**src/rtl/tx_interp_pkg.sv**
```systemverilog
// -----------------------------------------------------------------------------
// tx_interp_pkg
// Shared constants, types and helpers for the transmit polyphase interpolator.
//   L      interpolation factor (phases per input sample)
//   TAPS   prototype low-pass length; P = TAPS/L taps per phase
//   DW     I/Q sample width (signed); CW coefficient width (signed Q2.14)
//   ACC_W  accumulator width; FRAC fractional bits removed on output
//   COEFS  prototype x L, symmetric, so every phase sums to 16384 (unity DC)
//   state_t controller states
// -----------------------------------------------------------------------------
package tx_interp_pkg;

    localparam int L     = 4;
    localparam int TAPS  = 64;
    localparam int P     = TAPS / L;
    localparam int DW    = 12;
    localparam int CW    = 16;
    localparam int ACC_W = 32;
    localparam int FRAC  = 14;

    localparam int KW = $clog2(P);
    localparam int PW = $clog2(L);
    localparam int AW = $clog2(TAPS);

    typedef enum logic [1:0] {
        IDLE,
        MAC,
        OUT
    } state_t;

    // Phase p of the polyphase bank uses COEFS[k*L + p], k = 0..P-1.
    localparam logic signed [CW-1:0] COEFS [0:TAPS-1] = '{
        -16'sd50,   -16'sd120,  -16'sd30,    16'sd170,
         16'sd200,  -16'sd60,   -16'sd330,  -16'sd210,
         16'sd230,   16'sd450,   16'sd100,  -16'sd480,
        -16'sd540,   16'sd140,   16'sd780,   16'sd490,
        -16'sd550,  -16'sd1080, -16'sd240,   16'sd1120,
         16'sd1250, -16'sd330,  -16'sd1880, -16'sd1220,
         16'sd1420,  16'sd2950,  16'sd700,  -16'sd4300,
        -16'sd5402,  16'sd1600,  16'sd13734, 16'sd24256,
         16'sd24256, 16'sd13734, 16'sd1600, -16'sd5402,
        -16'sd4300,  16'sd700,   16'sd2950,  16'sd1420,
        -16'sd1220, -16'sd1880, -16'sd330,   16'sd1250,
         16'sd1120, -16'sd240,  -16'sd1080, -16'sd550,
         16'sd490,   16'sd780,   16'sd140,  -16'sd540,
        -16'sd480,   16'sd100,   16'sd450,   16'sd230,
        -16'sd210,  -16'sd330,  -16'sd60,    16'sd200,
         16'sd170,  -16'sd30,   -16'sd120,  -16'sd50
    };

    localparam logic signed [ACC_W-1:0] RND_HALF = ACC_W'(1 << (FRAC - 1));
    localparam logic signed [ACC_W-1:0] SAT_MAX  = ACC_W'((1 << (DW - 1)) - 1);
    localparam logic signed [ACC_W-1:0] SAT_MIN  = -SAT_MAX - 1;

    // Round half-up (add half LSB, arithmetic shift) then clamp to DW bits.
    function automatic logic signed [DW-1:0] round_sat(input logic signed [ACC_W-1:0] acc);
        logic signed [ACC_W-1:0] r;
        logic signed [DW-1:0]    res;
        r = (acc + RND_HALF) >>> FRAC;
        if (r > SAT_MAX) begin
            res = SAT_MAX[DW-1:0];
        end else if (r < SAT_MIN) begin
            res = SAT_MIN[DW-1:0];
        end else begin
            res = r[DW-1:0];
        end
        return res;
    endfunction

endpackage

```
**src/rtl/tx_interp_mac.sv**
```systemverilog
// -----------------------------------------------------------------------------
// tx_interp_mac
// One channel of the interpolator datapath: P-entry delay line, one
// multiply-accumulate per cycle, and a rounded/saturated output register.
//   clk, rst   clock, synchronous active-high reset (clears everything)
//   shift_i    push din_i into x[0], shift x[k] <= x[k-1]
//   clr_i      clear the accumulator (start of a phase)
//   en_i       accumulate x[k_i] * coef_i
//   last_i     this accumulate is the final tap; load dout_o
//   k_i        tap index within the phase
//   din_i      new input sample
//   coef_i     coefficient for the current tap/phase
//   dout_o     rounded, saturated phase result (holds until next phase ends)
// -----------------------------------------------------------------------------
module tx_interp_mac
    import tx_interp_pkg::*;
(
    input  logic                 clk,
    input  logic                 rst,
    input  logic                 shift_i,
    input  logic                 clr_i,
    input  logic                 en_i,
    input  logic                 last_i,
    input  logic [KW-1:0]        k_i,
    input  logic signed [DW-1:0] din_i,
    input  logic signed [CW-1:0] coef_i,
    output logic signed [DW-1:0] dout_o
);

    logic signed [DW-1:0]    x_q [0:P-1];
    logic signed [DW+CW-1:0] prod;
    logic signed [ACC_W-1:0] acc_q;
    logic signed [ACC_W-1:0] acc_d;
    logic signed [DW-1:0]    dout_q;

    always_ff @(posedge clk) begin
        if (rst) begin
            for (int i = 0; i < P; i++) begin
                x_q[i] <= '0;
            end
        end else if (shift_i) begin
            x_q[0] <= din_i;
            for (int i = 1; i < P; i++) begin
                x_q[i] <= x_q[i-1];
            end
        end
    end

    assign prod  = x_q[k_i] * coef_i;
    assign acc_d = acc_q + {{(ACC_W-DW-CW){prod[DW+CW-1]}}, prod};

    always_ff @(posedge clk) begin
        if (rst || clr_i) begin
            acc_q <= '0;
        end else if (en_i) begin
            acc_q <= acc_d;
        end
    end

    // Output is captured from the final sum directly, so it is valid in the
    // same cycle the controller raises out_valid and stays put under stall.
    always_ff @(posedge clk) begin
        if (rst) begin
            dout_q <= '0;
        end else if (en_i && last_i) begin
            dout_q <= round_sat(acc_d);
        end
    end

    assign dout_o = dout_q;

endmodule

```
**src/rtl/tx_interp_fir.sv**
```systemverilog
// -----------------------------------------------------------------------------
// tx_interp_fir
// Polyphase interpolate-by-L FIR for I/Q. Each accepted sample yields L
// outputs (phase 0 first), each computed with P sequential MACs per channel.
//   clk, rst                 clock, synchronous active-high reset
//   in_valid/in_ready        input handshake; ready only in IDLE
//   in_data_i/in_data_q      signed DW-bit input sample
//   out_valid/out_ready      output handshake; data held while stalled
//   out_data_i/out_data_q    signed DW-bit filtered output
// -----------------------------------------------------------------------------
module tx_interp_fir
    import tx_interp_pkg::*;
(
    input  logic                 clk,
    input  logic                 rst,
    input  logic                 in_valid,
    input  logic signed [DW-1:0] in_data_i,
    input  logic signed [DW-1:0] in_data_q,
    output logic                 in_ready,
    output logic                 out_valid,
    output logic signed [DW-1:0] out_data_i,
    output logic signed [DW-1:0] out_data_q,
    input  logic                 out_ready
);

    state_t               state_q;
    logic [PW-1:0]        p_q;
    logic [KW-1:0]        k_q;
    logic                 out_valid_q;

    logic                 accept;
    logic                 last_tap;
    logic                 mac_en;
    logic                 acc_clr;
    logic [AW-1:0]        coef_addr;
    logic signed [CW-1:0] coef;

    logic signed [DW-1:0] ch_din  [0:1];
    logic signed [DW-1:0] ch_dout [0:1];

    assign accept   = (state_q == IDLE) && in_valid;
    assign last_tap = (k_q == KW'(P - 1));
    assign mac_en   = (state_q == MAC);
    // Accumulator restarts on a new sample or when moving to the next phase.
    assign acc_clr  = accept || ((state_q == OUT) && out_ready && (p_q != PW'(L - 1)));

    assign coef_addr = AW'(k_q) * AW'(L) + AW'(p_q);
    assign coef      = COEFS[coef_addr];

    always_ff @(posedge clk) begin
        if (rst) begin
            state_q     <= IDLE;
            p_q         <= '0;
            k_q         <= '0;
            out_valid_q <= 1'b0;
        end else begin
            case (state_q)
                IDLE: begin
                    if (in_valid) begin
                        state_q <= MAC;
                        p_q     <= '0;
                        k_q     <= '0;
                    end
                end
                MAC: begin
                    if (last_tap) begin
                        k_q         <= '0;
                        state_q     <= OUT;
                        out_valid_q <= 1'b1;
                    end else begin
                        k_q <= k_q + KW'(1);
                    end
                end
                OUT: begin
                    if (out_ready) begin
                        out_valid_q <= 1'b0;
                        if (p_q != PW'(L - 1)) begin
                            p_q     <= p_q + PW'(1);
                            state_q <= MAC;
                        end else begin
                            state_q <= IDLE;
                        end
                    end
                end
                default: begin
                    state_q     <= IDLE;
                    out_valid_q <= 1'b0;
                end
            endcase
        end
    end

    assign ch_din[0] = in_data_i;
    assign ch_din[1] = in_data_q;

    for (genvar gi = 0; gi < 2; gi++) begin : g_ch
        tx_interp_mac u_mac (
            .clk     (clk),
            .rst     (rst),
            .shift_i (accept),
            .clr_i   (acc_clr),
            .en_i    (mac_en),
            .last_i  (last_tap),
            .k_i     (k_q),
            .din_i   (ch_din[gi]),
            .coef_i  (coef),
            .dout_o  (ch_dout[gi])
        );
    end

    // Held low while rst is asserted so nothing is offered during reset.
    assign in_ready   = (state_q == IDLE) && !rst;
    assign out_valid  = out_valid_q;
    assign out_data_i = ch_dout[0];
    assign out_data_q = ch_dout[1];

endmodule

```
**config.mk**
```make
export PLATFORM = asap7
export DESIGN_NAME = tx_interp_fir
export DESIGN_NICKNAME = d
export VERILOG_FILES = /design/src/rtl/tx_interp_pkg.sv /design/src/rtl/tx_interp_mac.sv /design/src/rtl/tx_interp_fir.sv
export SDC_FILE = /design/constraint.sdc
export NUM_CORES = 2
export LEC_CHECK = 0
export BUFFER_PORTS_ARGS = -buffer_cell BUFx2_ASAP7_75t_R
export CORE_ASPECT_RATIO = 0.7
export CORE_MARGIN = 1.2
export CORE_UTILIZATION = 50
export CORNER = TC
export CTS_BUF_LIST = BUFx8_ASAP7_75t_R
export DETAILED_ROUTE_END_ITERATION = 8
export PLACE_DENSITY = 0.79
export SETUP_SLACK_MARGIN = 15.0
export SKIP_LAST_GASP = 1
export SYNTH_ARGS = -nofsm -noshare
export SYNTH_HDL_FRONTEND = slang
export SYNTH_SLANG_ARGS = --single-unit
```
**constraint.sdc**
```tcl
# times in ps, capacitances in fF
create_clock -name clk -period 1565 [get_ports clk]
set_input_delay 313 -clock clk [delete_from_list [all_inputs] [get_ports clk]]
set_output_delay 313 -clock clk [all_outputs]
set_load 5 [all_outputs]
```
==> metrics.cfg <==
[routing]
via_per_inst=8.34
dr.pass1.iters=4
wl_um=11500
vias=40400
drt_iter0_markers=1182
wl_per_cell_um=2.38
ant_nets=0
drc=0

[timing]
fmax_mhz=658
rsz0062_at_grt=false
max_slew_margin_pct=-0.709
maxSlewViolCount=5
worstMarginPinSlew_ps=322
final-setup-viol-count=0
fin_crit_sh_pct=97.1
hold_violations=0
fin_setup_tns_ps=0
min_period_ps=1520
skew_ps=10.1

[floorplan]
initial_utilization_pct=50.8
die_area_um2=1330
dieWidth_um=43.1
die_height_um=30.9
boundaryPins=54
rows=104
core_um2=1140

[synth]
synth.most_common_cell=INVx1
synth_fp_nets=4966
synth_area_leaders=DFFHQNx1 (24%), FAx1 (9.6%), OAI22x1 (8.5%), XNOR2x2 (5.9%), NAND2x1 (5.6%)
synth_warnings=1
synthCells=4664
synth_top_area_share_pct=24.3
netlist_area_um2=580
yosysTopAreaCell=DFFHQNx1
synth_xor_area_share_pct=8.53
synth_compound_area_share_pct=25.8
synth_comb_area_leader=compound AO/OA/AOI/OAI gates
ys_ff_latch=483
yosysUniqueCellTypes=47
async_reset_ff_share_pct=0
synth-simple-area-share_pct=20.7
ys_seq_area_share_pct=24.3
synth_fa_ha_area_share_pct=11.4
avgSynthCellArea_um2=0.124
synthTopCellsByCount=INVx1 (672), DFFHQNx1 (483), NAND2x1 (371)
synth-main-ff-cell=DFFHQNx1

[clock_network]
clk_latency_ps=99
cts_root_buf=BUFx8
clk_pin_slew_ps=17
cts_tree=done
cts_buffer_depth=3
cts-buffers-inserted=56
clock-sinks=483
cts_max_level=2

[worst_setup_path]
rr_worst_depth=35
worst-setup-path-type=register to register
cp.required_ps=1647
slowest_stage=FAx1
critPathArrivalTime_ps=1602
max_stage_delay_ps=106
crit_path_start_kind=register
path_max_fanout=60
crit_path_end_kind=register

[global_routing]
grt_usage_pct=10.2
grt_pass1_wl_um=18400
grt_pass1_vias=35800
grt_overflow=0
grt_max_degree=158

[finish]
drive_gt1_share_pct=32.3
diodes=0
area_growth_pct=1.77
final_nets=4838

[min_path]
hp-class=register to register
min_path_cells=1

[status]
violations=slew limit
outcome=finished with violations

[placed_design]
gp_congestion=0.605
hpwl_um=8320
portBuffers=53

[run]
drv_cap=0

==> sequential cells by signal, summed over array words and instances (netlist names), named ones only <==
signal	flops
p_q	2
g_ch.u_mac.dout_o	24
g_ch.u_mac.x_q	384
g_ch.u_mac.acc_q	62
k_q	4
out_valid	1
state_q	2
==> final cells by class <==
type | count | area, um^2
fillers | 5454 | 550
multi-input cells | 3194 | 385
flip-flops and latches | 483 | 141
inverters | 674 | 29.5
repair buffers | 127 | 11.9
clock buffers | 66 | 11.5
well taps | 261 | 7.61
clock inverters | 39 | 3.28
==> cells in the final DEF, fill, tap and decap left out, drive strengths merged, types with 115 or more instances in the layout <==
cell / synthesis / final
OAI22: 336 / 336
NOR2: 122 / 122
FA: 274 / 274
OA21: 115 / 115
DFFHQN: 483 / 483
INV: 674 / 709
OA211: 245 / 245
OR3: 135 / 135
BUF: 313 / 193
AND2: 368 / 368
AND3: 130 / 130
AO21: 216 / 216
XNOR2: 216 / 216
NAND2: 371 / 371
==> cells by family (layout without fill, tap and decap cells) <==
kind of cell / count (synthesis) / in the layout
compound gates: 1202 / 1202
xor+xnor: 308 / 308
simple gates: 1334 / 1334
flops: 483 / 483
fa+ha+maj: 350 / 350
buf+inv: 987 / 906
==> worst max-delay path, delay by kind of cell, from the launching register on <==
| family | cells | cell delay (ps) |
|---|---|---|
| AND/OR/NAND/NOR | 13 | 399 |
| flip-flops | 1 | 93 |
| AO/OA/AOI/OAI | 9 | 355 |
| adder cells (fa/ha/maj) | 4 | 276 |
| XOR/XNOR | 4 | 135 |
| buffers and inverters | 5 | 177 |
==> per-stage QoR <==
stage | utilization, % | worst slack, ps | hold slack (ps) | instances | cell area (um^2)
floorplan | - | 42.8 | 51.1 | 4664 | 580
detailed placement | 50.4 | 81.6 | 52.2 | 4738 | 575
finish | 51.7 | 44.7 | 45.8 | 4844 | 590
CTS | 51.7 | 72.3 | 45.5 | 4843 | 590
global route | 51.7 | 15.3 | 45.2 | 4844 | 590
global placement | 50.4 | 97.2 | 51.6 | 4738 | 575
==> path summary, 6_finish.rpt <==
path,startpoint,end,slack (ps)
setup / recovery,register,g_ch[1].u_mac.dout_o[11]$_SDFFE_PP0P_,45
hold / removal,g_ch[0].u_mac.x_q[0][7]$_SDFFCE_PN0P_,g_ch[0].u_mac.x_q[1][7]$_SDFFCE_PN0P_,46
setup reg to reg,register,g_ch[1].u_mac.dout_o[11]$_SDFFE_PP0P_,45
hold reg to reg,g_ch[0].u_mac.x_q[0][7]$_SDFFCE_PN0P_,g_ch[0].u_mac.x_q[1][7]$_SDFFCE_PN0P_,46
==> metal layers <==
layer | routed length, um | GRT usage, % | part of all wire [%] | up-vias
M2 | 4560 | 28.1 | 39 | 22500
M3 | 5160 | 18.3 | 45 | 2783
M1 | - | - | - | 14900
M4 | 1650 | 2.74 | 14 | 185
M7 | 0 | 0 | 0 | -
M6 | 8 | 0 | 0.069 | 0
M5 | 162 | 1.10 | 1.4 | 8
==> what timing repair did <==
action	in CTS	in global routing
setup buffers	0	0
hold buffers	0	0
gates resized for setup	0	1
endpoints found under the setup margin	0	12
Power is left out: the tool's default activity adds up to more than one toggle a clock period on the data nets, which glitch-free logic cannot reach.
